<file path="src/rtl/regfile_access_pkg.sv">
// Shared types for the register-file access master: bus widths, request
// payload and sequencer states.
package regfile_access_pkg;

  localparam int unsigned ADDR_W = 5;
  localparam int unsigned DATA_W = 8;

  // One queued access: write flag plus both port addresses and write data.
  typedef struct packed {
    logic              wr;
    logic [ADDR_W-1:0] addr1;
    logic [ADDR_W-1:0] addr2;
    logic [DATA_W-1:0] wdata1;
    logic [DATA_W-1:0] wdata2;
  } req_t;

  localparam int unsigned REQ_W = $bits(req_t);

  // Access sequencer states.
  typedef enum logic [2:0] {
    IDLE   = 3'd0,
    SETUP  = 3'd1,
    WRITE  = 3'd2,
    SETTLE = 3'd3,
    RESP   = 3'd4
  } state_e;

endpackage

</file>
<file path="src/rtl/regfile_access_master_req_fifo.sv">
// Request queue for regfile_access_master: DEPTH-entry synchronous FIFO of
// request structs. The registered ready flag is the !full view used as the
// upstream req_ready; the head entry is presented combinationally.
module req_fifo
  import regfile_access_pkg::*;
#(
  parameter int unsigned DEPTH = 4
) (
  input  logic clk,
  input  logic rst_n,
  input  logic push,
  input  req_t push_data,
  input  logic pop,
  output req_t pop_data_c,
  output logic full_c,
  output logic empty_c,
  output logic ready
);

  localparam int unsigned PTR_W = (DEPTH > 1) ? $clog2(DEPTH) : 1;
  localparam int unsigned CNT_W = PTR_W + 1;

  req_t             mem [DEPTH];
  logic [PTR_W-1:0] wr_ptr;
  logic [PTR_W-1:0] rd_ptr;
  logic [CNT_W-1:0] count;
  logic [CNT_W-1:0] count_d;
  logic             do_push;
  logic             do_pop;

  assign full_c     = (count == CNT_W'(DEPTH));
  assign empty_c    = (count == '0);
  assign do_push    = push && !full_c;
  assign do_pop     = pop && !empty_c;
  assign pop_data_c = mem[rd_ptr];

  // Occupancy after this cycle's push/pop.
  always_comb begin
    count_d = count;
    unique case ({do_push, do_pop})
      2'b10:   count_d = count + CNT_W'(1);
      2'b01:   count_d = count - CNT_W'(1);
      default: count_d = count;
    endcase
  end

  // Pointers, occupancy and registered ready (low during reset and when full).
  always_ff @(posedge clk or negedge rst_n) begin
    if (!rst_n) begin
      wr_ptr <= '0;
      rd_ptr <= '0;
      count  <= '0;
      ready  <= 1'b0;
    end else begin
      if (do_push) wr_ptr <= wr_ptr + PTR_W'(1);
      if (do_pop)  rd_ptr <= rd_ptr + PTR_W'(1);
      count <= count_d;
      ready <= (count_d != CNT_W'(DEPTH));
    end
  end

  // Entry storage; contents are don't-care until written.
  always_ff @(posedge clk) begin
    if (do_push) mem[wr_ptr] <= push_data;
  end

endmodule

</file>
<file path="src/rtl/regfile_access_master.sv">
// Initiator for the dual-port register file: queues requests, sequences
// address setup, write-enable pulse and read settle, then returns both read
// ports (post-write readback for writes) on a valid/ready response channel.
// Optional feature macro: WR_COLLIDE_CHECK_EN rejects writes whose two port
// addresses match (no write pulse, readback still done, rsp_err=1).
module regfile_access_master
  import regfile_access_pkg::*;
#(
  parameter int unsigned FIFO_DEPTH = 4,
  parameter int unsigned WR_PULSE   = 1,
  parameter int unsigned RD_WAIT    = 1
) (
  input  logic              clk,
  input  logic              rst_n,
  input  logic              req_valid,
  output logic              req_ready,
  input  logic              req_wr,
  input  logic [ADDR_W-1:0] req_addr1,
  input  logic [ADDR_W-1:0] req_addr2,
  input  logic [DATA_W-1:0] req_wdata1,
  input  logic [DATA_W-1:0] req_wdata2,
  output logic              rsp_valid,
  input  logic              rsp_ready,
  output logic [DATA_W-1:0] rsp_rdata1,
  output logic [DATA_W-1:0] rsp_rdata2,
  output logic              rsp_err,
  output logic [ADDR_W-1:0] rf_addr1,
  output logic [ADDR_W-1:0] rf_addr2,
  output logic [DATA_W-1:0] rf_wdata1,
  output logic [DATA_W-1:0] rf_wdata2,
  output logic              rf_w_en,
  input  logic [DATA_W-1:0] rf_rdata1,
  input  logic [DATA_W-1:0] rf_rdata2
);

  localparam int unsigned CNT_MAX = (WR_PULSE > RD_WAIT) ? WR_PULSE : RD_WAIT;
  localparam int unsigned CNT_W   = $clog2(CNT_MAX) + 1;

  state_e            state_q;
  state_e            state_d;
  logic [CNT_W-1:0]  cnt_q;
  logic [CNT_W-1:0]  cnt_d;
  logic              wr_q;
  logic              wr_d;
  logic [ADDR_W-1:0] addr1_d;
  logic [ADDR_W-1:0] addr2_d;
  logic [DATA_W-1:0] wdata1_d;
  logic [DATA_W-1:0] wdata2_d;
  logic              w_en_d;
  logic              rsp_valid_d;
  logic [DATA_W-1:0] rdata1_d;
  logic [DATA_W-1:0] rdata2_d;
  logic              err_d;

  req_t              push_data;
  req_t              head_c;
  logic              fifo_push;
  logic              fifo_pop;
  logic              fifo_full_c;
  logic              fifo_empty_c;

  assign push_data = '{wr:     req_wr,
                       addr1:  req_addr1,
                       addr2:  req_addr2,
                       wdata1: req_wdata1,
                       wdata2: req_wdata2};
  assign fifo_push = req_valid && req_ready && !fifo_full_c;

  req_fifo #(
    .DEPTH (FIFO_DEPTH)
  ) u_req_fifo (
    .clk        (clk),
    .rst_n      (rst_n),
    .push       (fifo_push),
    .push_data  (push_data),
    .pop        (fifo_pop),
    .pop_data_c (head_c),
    .full_c     (fifo_full_c),
    .empty_c    (fifo_empty_c),
    .ready      (req_ready)
  );

  // Sequencer next state plus next values of every registered output.
  always_comb begin
    state_d     = state_q;
    cnt_d       = cnt_q;
    wr_d        = wr_q;
    addr1_d     = rf_addr1;
    addr2_d     = rf_addr2;
    wdata1_d    = rf_wdata1;
    wdata2_d    = rf_wdata2;
    w_en_d      = 1'b0;
    rsp_valid_d = rsp_valid;
    rdata1_d    = rsp_rdata1;
    rdata2_d    = rsp_rdata2;
    err_d       = rsp_err;
    fifo_pop    = 1'b0;

    unique case (state_q)
      IDLE: begin
        if (!fifo_empty_c) begin
          fifo_pop = 1'b1;
          wr_d     = head_c.wr;
          addr1_d  = head_c.addr1;
          addr2_d  = head_c.addr2;
          wdata1_d = head_c.wdata1;
          wdata2_d = head_c.wdata2;
          err_d    = 1'b0;
          state_d  = SETUP;
        end
      end

      SETUP: begin
        cnt_d = '0;
        if (wr_q) begin
`ifdef WR_COLLIDE_CHECK_EN
          if (rf_addr1 == rf_addr2) begin
            err_d   = 1'b1;
            state_d = SETTLE;
          end else begin
            w_en_d  = 1'b1;
            state_d = WRITE;
          end
`else
          w_en_d  = 1'b1;
          state_d = WRITE;
`endif
        end else begin
          state_d = SETTLE;
        end
      end

      WRITE: begin
        if (cnt_q == CNT_W'(WR_PULSE - 1)) begin
          cnt_d   = '0;
          state_d = SETTLE;
        end else begin
          cnt_d  = cnt_q + CNT_W'(1);
          w_en_d = 1'b1;
        end
      end

      SETTLE: begin
        if (cnt_q == CNT_W'(RD_WAIT - 1)) begin
          cnt_d       = '0;
          rdata1_d    = rf_rdata1;
          rdata2_d    = rf_rdata2;
          rsp_valid_d = 1'b1;
          state_d     = RESP;
        end else begin
          cnt_d = cnt_q + CNT_W'(1);
        end
      end

      RESP: begin
        if (rsp_ready) begin
          rsp_valid_d = 1'b0;
          state_d     = IDLE;
        end
      end

      default: begin
        rsp_valid_d = 1'b0;
        state_d     = IDLE;
      end
    endcase
  end

  // State and output registers; reset clears everything, dropping rf_w_en at once.
  always_ff @(posedge clk or negedge rst_n) begin
    if (!rst_n) begin
      state_q    <= IDLE;
      cnt_q      <= '0;
      wr_q       <= 1'b0;
      rf_addr1   <= '0;
      rf_addr2   <= '0;
      rf_wdata1  <= '0;
      rf_wdata2  <= '0;
      rf_w_en    <= 1'b0;
      rsp_valid  <= 1'b0;
      rsp_rdata1 <= '0;
      rsp_rdata2 <= '0;
      rsp_err    <= 1'b0;
    end else begin
      state_q    <= state_d;
      cnt_q      <= cnt_d;
      wr_q       <= wr_d;
      rf_addr1   <= addr1_d;
      rf_addr2   <= addr2_d;
      rf_wdata1  <= wdata1_d;
      rf_wdata2  <= wdata2_d;
      rf_w_en    <= w_en_d;
      rsp_valid  <= rsp_valid_d;
      rsp_rdata1 <= rdata1_d;
      rsp_rdata2 <= rdata2_d;
      rsp_err    <= err_d;
    end
  end

endmodule
</file>
<file path="config.mk">
export PLATFORM = ihp-sg13g2
export DESIGN_NAME = regfile_access_master
export DESIGN_NICKNAME = d
export VERILOG_FILES = /design/src/rtl/regfile_access_pkg.sv /design/src/rtl/regfile_access_master_req_fifo.sv /design/src/rtl/regfile_access_master.sv
export SDC_FILE = /design/constraint.sdc
export NUM_CORES = 1
export LEC_CHECK = 0
export ABC_AREA = 1
export BUFFER_PORTS_ARGS = -buffer_cell sg13g2_buf_2
export CORE_MARGIN = 20
export CORE_UTILIZATION = 30
export DETAILED_ROUTE_END_ITERATION = 10
export PLACE_DENSITY = 0.52
export SYNTH_ARGS = -nofsm -noshare
export SYNTH_HDL_FRONTEND = slang
export SYNTH_SLANG_ARGS = --single-unit
</file>
<file path="constraint.sdc">
create_clock -name clk -period 1.87 [get_ports clk]
set_input_delay 0.2805 -clock clk [delete_from_list [all_inputs] [get_ports clk]]
set_output_delay 0.2805 -clock clk [all_outputs]
set_load 0.02 [all_outputs]
</file>
### Yosys cells after proc, flatten, opt, wreduce, memory -nomap -nowiden

Memory sizes are Yosys's and may differ from the RTL's. A register that Yosys moved wholly into a read port is not among the register bits.
Cells that the tools add are included.

* add/subtract/negate cells: 5
* equal/unequal tests: 12
* multiplexer cells: 19
* bitwise operators: 3
* reduce and logical (&&, ||, !) cells: 16

Operators by type and width (count)
* one-hot mux 3 bit (5 select lines): 1
* 2-to-1 mux 3 bit: 4
* 2-to-1 mux 1 bit: 10
* != test 2 bit (second input constant): 4
* equality test 3 x 2 -> 1 bit (second input constant): 2
* equality test 3 bit (second input constant): 2
* logical NOT 3 bit: 2
* one-hot mux 3 bit (2 select lines): 1
* adder 2 x 1 -> 2 bit (second input constant): 2
* logical AND 1 bit: 4
* one-hot mux 1 bit (2 select lines): 2
* AND reduction 2 bit: 2
* AND reduction 4 bit: 1
* adder 3 x 1 -> 3 bit (second input constant): 1
* equality test 3 x 1 -> 1 bit (second input constant): 1
* logical NOT 1 bit: 3
* != test 3 bit (second input constant): 1
* inverter 1 bit: 3
* one-hot mux 1 bit (3 select lines): 1
* AND reduction 3 bit: 1
* OR reduction 3 bit: 1
* subtractor 3 x 1 -> 3 bit (second input constant): 1
* equality test 2 x 1 -> 1 bit (second input constant): 1
* equality test 2 bit (second input constant): 1
* other kinds (3): 3

* register bits: 30
* bits in writable memories: 108
* output and inout port bits: 46
* memories kept: 1

Memory list
* u_req_fifo.mem: depth 4, bits a word 27, rd ports 1, clocked after Yosys merged registers in 1, wr ports 1, RTL line regfile_access_master_req_fifo.sv:23 `req_t mem [DEPTH];`

### Longest topological paths before layout

Gate-level depths: netlist of run 1.

* word-level depth: 7
* mapped depth: 9

### Cells and area by module

From an unflattened synthesis of run 1, not the netlist that was laid out.

* cells, all modules: 806
* area, all modules: 13670.5 µm²

By module, submodules not included
* req_fifo: instances 1, cells each 584, area an instance 9876.6 µm²
* regfile_access_master: instances 1, cells each 222, area an instance 3793.9 µm²

### Worst setup path before layout of run 1

Ideal clock, no wire load.

* path kind: input to register
* start: input req_valid
* end: memory u_req_fifo.mem[1][10] (netlist bit)
* library setup time: 0.126 ns
* data arrival time: 0.836 ns
* required time: 1.744 ns
* path slack: 0.907 ns
* cell stages on the path: 6
* cell sequence: nand2_1 a21oi_2 nand3_1 buf_4 buf_8 o21ai_1

* cells in the longest elaborated chain, start to end: 5

Ends and longest elaborated chain
* start: declaration: RTL line regfile_access_master.sv:15 `input logic req_valid,`
* logical AND 1 bit (2 in series): RTL line regfile_access_master.sv:67 `assign fifo_push = req_valid && req_ready && !fifo_full_c;`
* logical AND 1 bit: RTL line regfile_access_master_req_fifo.sv:33 `assign do_push = push && !full_c;`
* 2-to-1 mux 1 bit: RTL line regfile_access_master_req_fifo.sv:64 `if (do_push) mem[wr_ptr] <= push_data;`
* 2-to-1 mux 1 bit (implied by the code): RTL line regfile_access_master_req_fifo.sv:64
* end: declaration: RTL line regfile_access_master_req_fifo.sv:23

Every way passes these cells.

### Worst setup path after layout of run 1

* start: register u_req_fifo.count[0]
* end: memory u_req_fifo.mem[3][18] (netlist bit)

* cells in the longest elaborated chain, start to end: 6

Ends and longest elaborated chain
* start: declaration: RTL line regfile_access_master_req_fifo.sv:26 `logic [CNT_W-1:0] count;`
* start signal: assignment: RTL line regfile_access_master_req_fifo.sv:57 `count <= count_d;`
* equality test 3 bit *: RTL line regfile_access_master_req_fifo.sv:31 `assign full_c = (count == CNT_W'(DEPTH));`
* logical NOT 1 bit *: RTL line regfile_access_master_req_fifo.sv:33, regfile_access_master.sv:67
* logical AND 1 bit: RTL line regfile_access_master.sv:67
* logical AND 1 bit *: RTL line regfile_access_master_req_fifo.sv:33
* 2-to-1 mux 1 bit *: RTL line regfile_access_master_req_fifo.sv:64
* 2-to-1 mux 1 bit (implied by the code) *: RTL line regfile_access_master_req_fifo.sv:64

Mark *: on every way between the ends. The rest lies on a longest branch, timed or not.

==> results by group, run 1 <==
Setup path
  • Worst path cell trace: nor2_2, a21oi_2, nand3_1, buf_2, buf_1, o21ai_1
  • Worst setup SP type: register
  • Worst R2R Setup Slack: a little over 0.5 ns
  • Crit path DAT: ~1.6 ns
  • FF-to-FF End: u_req_fifo.mem[3][18]$_DFFE_PP_
  • CP max FO: 8
  • CP Class: reg -> reg
  • R2r worst-path depth: 6
  • Critical R2R Launch: u_req_fifo.count[0]$_DFF_PN0_
  • WP data required: between 2 and 2.5 ns
  • CP peak stage delay: around 0.25 ns
  • CP endpoint kind: register
  • Crit path launch: u_req_fifo.count[0]$_DFF_PN0_
  • Slowest CP cell: dfrbpq_1
  • Setup crit end: u_req_fifo.mem[3][18]$_DFFE_PP_

STA
  • Setup TNS: 0 ns
  • Endpoints failing setup: 0
  • Worst Tran Pin Value: 0.300 ns
  • Hold Slack: roughly 0.11 ns
  • Clock Skew: 0.00550 ns
  • Relative slew margins: between 80% and 90%
  • Slew Viols, Final: 0
  • FMAX: between 700 and 800 MHz
  • RSZ-0062 raised after global routing: false
  • Final hold vios: 0
  • Max-fanout violation count: 1
  • Fin crit share: 72.7%
  • Final Critical Period: around 1.4 ns
  • Final WS setup: 0.511 ns

Routing
  • Initial DRC Count: 186
  • Metal4 Routed Length: between 100 and 150 microns
  • Via/cell ratio: between 5 and 6
  • Vias: between 5000 and 6000
  • Detail Route Antenna Nets: 0
  • Metal3 wire len: between 10000 and 15000 microns
  • Drc violations: 0
  • DRT Metal2 WL: around 12000 microns
  • DR pass1 iterations: 5
  • Wire length per cell: roughly 24 microns
  • Routed WL: roughly 24000 microns

CTS
  • TritonCTS Buffers: 49
  • Hold Buf Count CTS: 0
  • Post-cts sizing count: 0
  • CTS clk-pin slew, worst paths: 0.03 ns
  • CTS tree: done
  • H-tree depth: 5
  • Bufs on Longest Clock Path: 3
  • Clock Latency Late Sink: around 0.37 ns
  • Setup Buffers After CTS: 0
  • CTS sink count: roughly 160
  • Clock root buffer: buf_8

Hold path
  • Hold crit path type: in -> reg

Power
  • Clock group share of total power: between 20% and 30%
  • Gate power share: between 20 and 25%
  • P_leak: ~1800 nW
  • Cell Pwr Density: between 900 and 1000 nW/um^2
  • Switching portion of total power: between 20% and 30%
  • NetSw: roughly 3.8 mW
  • Internal power: 11.1 mW
  • Sequential group share of total power: between 50 and 60%
  • Peak VDD IR: ~13000 uV

Floorplanning
  • Die Y: 251 microns
  • Die X: 251 microns
  • Die area: between 60000 and 70000 sq um
  • Core Region: between 40000 and 50000 sq um
  • Cell Rows: 55
  • Initial core utilization: between 30% and 40%
  • Tap Cells: 0
  • IO Pins: between 90 and 100

Place
  • Worst slack, placed: roughly 0.42 ns
  • IO buf count: ~90
  • Detailed Place HPWL: about 18000 microns
  • Final GP Congestion: roughly 0.48
  • DP Area: roughly 15000 sq um

Synthesis
  • Yosys cell types: 24
  • Synth warnings: 1
  • Post-Syn Area: approximately 13000 sq um
  • Synth Register Bits: ~160
  • Mapped Avg Cell Area: roughly 18 sq um
  • Register area share after synthesis: 60.0%
  • Post-synthesis cell count: 731

Global routing
  • Largest net degree at the start of global routing: 17
  • First-pass GRT wire length: approximately 37000 microns
  • Initial antenna violation count: 0
  • GRT overflow: 0
  • Vias in the first global route: about 5800
  • All-Layer GR Usage: 5.14%

Cells and area
  • Number of diodes: 0
  • # nets final: around 1100
  • Area delta synth->final: 22.0%
  • Area occupied by multi-input gates: approximately 4200 sq um
  • Final Instance Area: 16300 sq um
  • Fillers: 2766
  • Commonest non-fill, non-tap cells in the layout: o21ai_1 (192), dfrbpq_1 (164), nand2_1 (131), tiehi (108), buf_2 (99)
  • Register area: 8030 sq um
  • Share of layout cells above drive strength 1: between 10% and 20%
  • Commonest non-fill, non-tap cell in the layout: o21ai_1

Outcome
  • Status: finished, violations left
  • Violated checks: max-fanout violations

Flow run
  • Max cap viols: 0
-- critical path, delay by kind of cell (launching register included) --
family                 cells  cell delay [ns]
AND/OR/NAND/NOR            2             0.34
buffers and inverters      2             0.33
AO/OA/AOI/OAI              2             0.30
flip-flops                 1             0.25
-- cell usage after synthesis (all sizes together) --
cell type    n  area, sq um
a21oi       30          278
buf         48          757
dfrbpq     164         8030
inv         67          368
mux2        42          762
nand2      134          983
nand2b       2         18.1
nand3        9         81.6
nand3b       1         12.7
nand4        1         10.9
nor2        33          247
nor3         2         32.7
nor4         1         10.9
o21ai      192         1740
tiehi        1         7.26
tielo        1         7.26
xnor2        3         43.5
-- worst min path at each step --
stage	startpoint	endpoint	slack [ns]	cells past startpoint
floorplan	wr_q$_DFFE_PN0P_	state_q[0]$_DFFE_PN0P_	0.25	1
global placement	wr_q$_DFFE_PN0P_	state_q[0]$_DFFE_PN0P_	0.26	1
detailed placement	wr_q$_DFFE_PN0P_	state_q[0]$_DFFE_PN0P_	0.27	1
CTS	rf_rdata1[3]	rsp_rdata1[3]$_DFFE_PN0P_	0.08	2
global route	rf_rdata2[3]	rsp_rdata2[3]$_DFFE_PN0P_	0.08	2
finish	rf_rdata1[5]	rsp_rdata1[5]$_DFFE_PN0P_	0.11	2
-- metal layers --
layer / vias up / global-route usage, % / part of all wire, %
Metal5: - / 0 / 0
Metal4: 0 / 0 / 0.59
Metal3: 37 / 9.11 / 49
Metal2: 2381 / 11.7 / 50
Metal1: 2995 / - / -
-- cells by family (layout without fill, tap and decap cells) --
logic type | after synthesis | count (layout) | synth area share [%]
other | 2 | 109 | 0.108
and+or+nand+nor | 183 | 183 | 10.4
muxes | 42 | 42 | 5.69
buffers and inverters | 115 | 287 | 8.40
xor gates and xnor gates | 3 | 3 | 0.325
DFF | 164 | 164 | 60.0
AOI/OAI and AO/OA | 222 | 222 | 15.1
-- area by class of cell --
type	instances	area share (%)
tie cells	109	4.84
inverters	67	2.25
multi-input cells	450	25.8
clock buffers	49	9.20
flip-flops and latches	164	49.2
repair buffers	167	8.56
clock inverters	4	0.133
-- sequential cells by signal (all words and copies together), names as in the netlist --
signal / cells
rf_addr2: 5
u_req_fifo.rd_ptr: 2
rsp_rdata2: 8
state_q: 3
rf_wdata1: 8
wr_q: 1
rsp_rdata1: 8
rf_w_en: 1
u_req_fifo.wr_ptr: 2
u_req_fifo.ready: 1
rf_addr1: 5
rsp_valid: 1
u_req_fifo.mem: 108
u_req_fifo.count: 3
rf_wdata2: 8
-- stage by stage --
stage	std cells	utilization, %	total power [mW]
floorplan	838	-	10.3
global placement	957	33.8	11.3
detailed placement	957	33.8	11.3
CTS	1010	37.3	15.1
global route	1010	37.3	15.8
finish	1010	37.3	14.9
-- power groups by stage --
stage | Sequential (mW) | Clock, mW | Combinational (mW)
global placement | 7.63 | 0 | 3.65
global route | 7.73 | 3.91 | 4.16
finish | 7.59 | 3.68 | 3.64
floorplan | 7.72 | 0 | 2.59
detailed placement | 7.64 | 0 | 3.69
CTS | 7.61 | 3.75 | 3.71
Power figures use the tool's default switching activity.
==> inputs of run 2 (changes only) <==
==> constraint.sdc (replaced) <==
create_clock -name clk -period 1.3 [get_ports clk]
set_input_delay 0.195 -clock clk [delete_from_list [all_inputs] [get_ports clk]]
set_output_delay 0.195 -clock clk [all_outputs]
set_load 0.02 [all_outputs]
==> results by group, run 2 (synthesis results as in run 1) <==
Routing
  • Initial DRC Count: 147 (-21%)
  • Routed WL: 23900 microns (-0.23%)
  • DR pass1 iterations: 4 (-1)
  • Wire length per cell: 23.2 microns (-2.0%)
  • Detail Route Antenna Nets: 0 (unchanged)
  • Vias: 5412 (-0.018%)
  • Via/cell ratio: 5.26 (-1.8%)
  • Drc violations: 0 (unchanged)

Floorplanning
  • Tap Cells: 0 (unchanged)
  • Core Region: 43800 sq um (unchanged)
  • IO Pins: 93 (unchanged)
  • Die Y: 251 microns (unchanged)
  • Die X: 251 microns (unchanged)
  • Cell Rows: 55 (unchanged)
  • Die area: 63200 sq um (unchanged)
  • Initial core utilization: 30.6% (unchanged)

STA
  • Final WS setup: 0.127 ns (-0.384 ns)
  • Relative slew margins: 88.2% (+0.12 points)
  • Final Critical Period: 1.17 ns (-0.186 ns)
  • Final hold vios: 0 (unchanged)
  • Max-fanout violation count: 1 (unchanged)
  • Fin crit share: 90.2% (+18 points)
  • FMAX: 852 MHz (+16%)
  • Slew Viols, Final: 0 (unchanged)
  • Endpoints failing setup: 0 (unchanged)
  • Worst Tran Pin Value: 0.297 ns (-0.00308 ns)
  • Clock Skew: 0.00477 ns (-0.000729 ns)

Outcome
  • Status: finished, violations left
  • Violated checks: max-fanout violations

Global routing
  • Initial antenna violation count: 0 (unchanged)
  • GRT overflow: 0 (unchanged)
  • Vias in the first global route: 5816 (+0.97%)
  • Largest net degree at the start of global routing: 17 (unchanged)
  • All-Layer GR Usage: 5.12% (-0.018 points)
  • First-pass GRT wire length: 37300 microns (about the same)

CTS
  • H-tree depth: 5 (unchanged)
  • CTS tree: done
  • CTS clk-pin slew, worst paths: 0.03 ns (about the same)
  • Clock Latency Late Sink: 0.37 ns (about the same)
  • CTS sink count: 164 (unchanged)
  • Post-cts sizing count: 0 (unchanged)
  • TritonCTS Buffers: 49 (unchanged)
  • Clock root buffer: buf_8
  • Bufs on Longest Clock Path: 3 (unchanged)

Setup path
  • CP endpoint kind: register
  • FF-to-FF End: u_req_fifo.mem[0][11]$_DFFE_PP_
  • Critical R2R Launch: u_req_fifo.count[0]$_DFF_PN0_
  • Slowest CP cell: dfrbpq_1
  • Worst path cell trace: nor2_2, a21oi_2, nand3_1, buf_8, buf_1, o21ai_1
  • Crit path DAT: 1.41 ns (-0.17 ns)
  • CP Class: reg -> reg
  • CP peak stage delay: 0.24 ns (about the same)
  • WP data required: 1.53 ns (-0.57 ns)
  • Worst R2R Setup Slack: 0.13 ns (-0.38 ns)
  • R2r worst-path depth: 6 (unchanged)
  • CP max FO: 8 (unchanged)
  • Worst setup SP type: register

Hold path
  • HP Start: rf_rdata1[7]
  • Hold Path Depth: 2 (unchanged)
  • Endpoint, Worst Hold: rsp_rdata1[7]$_DFFE_PN0P_
  • Hold crit path type: in -> reg

Cells and area
  • Number of diodes: 0 (unchanged)
  • Share of layout cells above drive strength 1: 17.6% (+1.9 points)
  • Final Instance Area: 16600 sq um (+1.9%)
  • Max FFs per register: 108 (unchanged)
  • Commonest non-fill, non-tap cell in the layout: o21ai_1
  • # nets final: 1073 (+1.7%)
  • Area delta synth->final: 24.3%
  • Commonest non-fill, non-tap cells in the layout: o21ai_1 (192), dfrbpq_1 (164), nand2_1 (131), buf_2 (111), tiehi (108)
  • Biggest register: u_req_fifo.mem

Power
  • Total design power: 21.6 mW (+45%)
  • Cell Pwr Density: 1300 nW/um^2 (+42%)
  • Peak VDD IR: 25700 uV (+92%)
  • P_leak: 1790 nW (-1.1%)

Place
  • DP Area: 15000 sq um (+1.2%)
  • Detailed Place HPWL: 18100 microns (-0.48%)
  • Final GP Congestion: 0.483 (+0.52%)
  • IO buf count: 91 (unchanged)
  • Worst slack, placed: 0.0599 ns (-0.365 ns)

Flow run
  • Max cap viols: 0 (unchanged)
-- run 2: changes by cell type in the layout (fill, tap and decap cells not counted) --
cell	delta
buf_2	+12
buf_8	+3
dlygate4sd3_1	+6
buf_1	-10
buf_4	+7
-- run 2: metrics by stage --
step,utilization (%),hold slack (ns),TNS (ns),instances
global placement,34.2,0.263,0,965
global route,38.0,0.000505,-0.000104,1028
finish,38.0,0.0295,0,1028
CTS,37.7,0.000244,0,1019
floorplan,-,0.252,0,838
detailed placement,34.2,0.262,0,965
-- run 2: worst max-delay path: cells and delay by family (launching register included) --
family,cells,cell delay (ns)
flip-flops,1,0.24
AO/OA/AOI/OAI,2,0.26
AND/OR/NAND/NOR,2,0.25
buffers and inverters,2,0.28
-- run 2: final cells by class --
type / instances / area, sq um
inverters: 67 / 368
tie cells: 109 / 791
repair buffers: 185 / 1710
flip-flops and latches: 164 / 8030
clock buffers: 49 / 1500
clock inverters: 4 / 21.8
multi-input cells: 450 / 4220
fillers: 2797 / 27200
-- run 2: where the power goes --
group | internal, mW | switching, mW
combinational | 2.37 | 3.09
sequential | 10.1 | 0.789
clock | 3.65 | 1.63
total | 16.1 | 5.50
-- run 2: what timing repair did --
item | in CTS | in global routing
setup buffers | 0 | 4
hold buffers | 1 | 5
setup endpoints to repair | 0 | 17
hold endpoints to repair | 1 | 5
-- run 2: how the worst max path moves through the flow --
stage / from / to / slack [ns] / cells past startpoint
floorplan: u_req_fifo.ready$_DFF_PN0_ / u_req_fifo.mem[1][10]$_DFFE_PP_ / 0.37 / 6
global placement: req_valid / u_req_fifo.mem[3][14]$_DFFE_PP_ / 0.11 / 7
detailed placement: req_valid / u_req_fifo.mem[3][0]$_DFFE_PP_ / 0.06 / 7
CTS: u_req_fifo.count[1]$_DFF_PN0_ / u_req_fifo.mem[3][0]$_DFFE_PP_ / 0.08 / 6
global route: u_req_fifo.count[1]$_DFF_PN0_ / u_req_fifo.mem[0][11]$_DFFE_PP_ / -0.0001 / 6
finish: u_req_fifo.count[0]$_DFF_PN0_ / u_req_fifo.mem[0][11]$_DFFE_PP_ / 0.13 / 6
-- run 2: per-layer routing --
metal | GRT usage [%] | wire [microns]
Metal2 | 11.6 | 12300
Metal4 | 0 | 83
Metal3 | 9.14 | 11500
Metal5 | 0 | 0
==> inputs of run 3 (changes only) <==
==> constraint.sdc (replaced) <==
create_clock -name clk -period 1.3 [get_ports clk]
set_input_delay 0.13 -clock clk [delete_from_list [all_inputs] [get_ports clk]]
set_output_delay 0.13 -clock clk [all_outputs]
set_load 0.02 [all_outputs]
==> results by group, run 3 (synthesis results as in run 1) <==
Routing
  • Wire length per cell: 23.0 microns (-0.87%)
  • Vias: 5561 (+2.8%)
  • Metal3 wire len: 11600 microns (+0.83%)
  • Initial DRC Count: 171 (+16%)
  • Via/cell ratio: 5.28 (+0.22%)
  • Uppermost layer routed: Metal4
  • DR pass1 iterations: 4 (unchanged)
  • Routed WL: 24300 microns (+1.6%)
  • DRT Metal2 WL: 12500 microns (+1.4%)
  • Metal4 Routed Length: 205 microns (+150%)
  • Detail Route Antenna Nets: 0 (unchanged)
  • Drc violations: 0 (unchanged)

STA
  • Max-fanout violation count: 1 (unchanged)
  • Slew Viols, Final: 0 (unchanged)
  • Clock Skew: 0.00584 ns (+0.00106 ns)
  • Setup TNS: 0 ns (unchanged)
  • Worst Tran Pin Value: 0.278 ns (-0.0186 ns)
  • RSZ-0062 raised after global routing: false
  • FMAX: 859 MHz (+0.83%)
  • Final Critical Period: 1.16 ns (-0.00969 ns)
  • Endpoints failing setup: 0 (unchanged)
  • Final hold vios: 0 (unchanged)
  • Fin crit share: 89.5% (-0.75 points)
  • Relative slew margins: 88.9% (+0.74 points)

CTS
  • Clock Latency Late Sink: 0.37 ns (about the same)
  • Bufs on Longest Clock Path: 3 (unchanged)
  • CTS sink count: 164 (unchanged)
  • CTS clk-pin slew, worst paths: 0.03 ns (about the same)
  • CTS tree: done
  • Clock root buffer: buf_8
  • H-tree depth: 5 (unchanged)
  • TritonCTS Buffers: 49 (unchanged)

Global routing
  • First-pass GRT wire length: 38000 microns (+2.0%)
  • GRT overflow: 0 (unchanged)
  • Largest net degree at the start of global routing: 17 (unchanged)
  • All-Layer GR Usage: 5.23% (+0.11 points)
  • Vias in the first global route: 5927 (+1.9%)
  • Initial antenna violation count: 0 (unchanged)

Outcome
  • Violated checks: max-fanout violations
  • Status: finished, violations left

Setup path
  • Critical path's top delay family: buffers and inverters
  • WP data required: 1.54 ns (about the same)
  • Buf/Inv on CP: 3 (+1)
  • CP max FO: 6 (-2)
  • CP peak stage delay: 0.24 ns (about the same)
  • CP Depth: 7 (+1)
  • Worst path cell trace: nor2_2, a21oi_2, nand3_1, buf_1, buf_1, buf_1, o21ai_1
  • Worst setup SP type: register
  • CP most frequent cell: buf_1
  • CP Class: reg -> reg
  • Slowest CP cell: dfrbpq_1
  • Crit path DAT: 1.40 ns (about the same)
  • R2r worst-path depth: 7 (+1)
  • CP endpoint kind: register

Place
  • Final GP Congestion: 0.483 (-0.12%)
  • IO buf count: 91 (unchanged)
  • Detailed Place HPWL: 18300 microns (+1.3%)

Floorplanning
  • Die Y: 251 microns (unchanged)
  • IO Pins: 93 (unchanged)
  • Tap Cells: 0 (unchanged)
  • Cell Rows: 55 (unchanged)
  • Initial core utilization: 30.6% (unchanged)
  • Core Region: 43800 sq um (unchanged)
  • Die area: 63200 sq um (unchanged)
  • Die X: 251 microns (unchanged)

Cells and area
  • Commonest non-fill, non-tap cell in the layout: o21ai_1
  • Biggest register: u_req_fifo.mem
  • # nets final: 1099 (+2.4%)
  • Max FFs per register: 108 (unchanged)
  • Commonest non-fill, non-tap cells in the layout: o21ai_1 (192), dfrbpq_1 (164), nand2_1 (131), tiehi (108), buf_2 (106)
  • Area delta synth->final: 27.2%
  • Number of diodes: 0 (unchanged)
  • Share of layout cells above drive strength 1: 16.5% (-1.1 points)

Power
  • P_leak: 1780 nW (-0.83%)
  • Peak VDD IR: 10700 uV (-58%)
  • Total design power: 21.7 mW (+0.40%)
  • Cell Pwr Density: 1270 nW/um^2 (-1.9%)

Flow run
  • Max cap viols: 0 (unchanged)

Hold path
  • Hold Path Depth: 3 (+1)
  • Hold crit path type: in -> reg
-- run 3: changes by cell type in the layout (fill, tap and decap cells not counted) --
cell and delta:
buf_1 +10, dlygate4sd3_1 +23, buf_2 -5, buf_4 -4
buf_8 +2
-- run 3: metal layers --
metal,track usage [%],vias to the layer above
Metal1,-,3084
Metal2,11.8,2444
Metal3,9.31,33
Metal4,0,0
Metal5,0,-
-- run 3: repair_timing --
action                     CTS  global route
hold buffers                29             0
resized for setup            0             4
hold endpoints to repair    47             0
setup buffers                0             3
setup endpoints to repair    0            37
-- run 3: cell type report --
cell class	count	area [sq um]
Clock buffer	49	1500
Inverter	67	368
Clock inverter	4	21.8
Timing Repair Buffer	211	2100
Multi-Input combinational cell	450	4220
Tie cell	109	791
Fill cell	2741	26800
Sequential cell	164	8030
-- run 3: final timing paths --
check                                         startpoint                         endpoint  slack, ns
max                        u_req_fifo.count[0]$_DFF_PN0_   u_req_fifo.mem[0][3]$_DFFE_PP_       0.14
min                                        req_wdata1[5]  u_req_fifo.mem[2][13]$_DFFE_PP_       0.01
max reg2reg                u_req_fifo.count[0]$_DFF_PN0_   u_req_fifo.mem[0][3]$_DFFE_PP_       0.14
min reg2reg                             wr_q$_DFFE_PN0P_           state_q[0]$_DFFE_PN0P_       0.27
max in group asynchronous                          rst_n          rf_addr1[1]$_DFFE_PN0P_       0.50
min in group asynchronous                          rst_n         rf_wdata2[7]$_DFFE_PN0P_       0.34
-- run 3: tightest hold or removal path, delay by kind of cell --
| kind | cells | cell delay, ns |
|---|---|---|
| compound gates | 1 | 0.08 |
| buf+inv | 2 | 0.14 |
-- run 3: metrics by stage --
step / setup slack (ns) / utilization (%) / std cells / cell area (sq um) / hold slack, ns
after floorplan: 0.365 / - / 838 / 14200 / 0.227
after global placement: 0.0984 / 34.3 / 969 / 15000 / 0.262
after detailed placement: 0.0537 / 34.3 / 969 / 15000 / 0.264
after CTS: 0.0296 / 38.8 / 1051 / 17000 / 0.00171
after global routing: 0.0166 / 38.9 / 1054 / 17000 / 0.00542
final: 0.137 / 38.9 / 1054 / 17000 / 0.0113
-- run 3: power breakdown --
part | internal, mW | total [mW] | switching (mW)
clock | 3.66 | 5.31 | 1.65
sequential | 10.1 | 10.9 | 0.789
combinational | 2.44 | 5.51 | 3.07
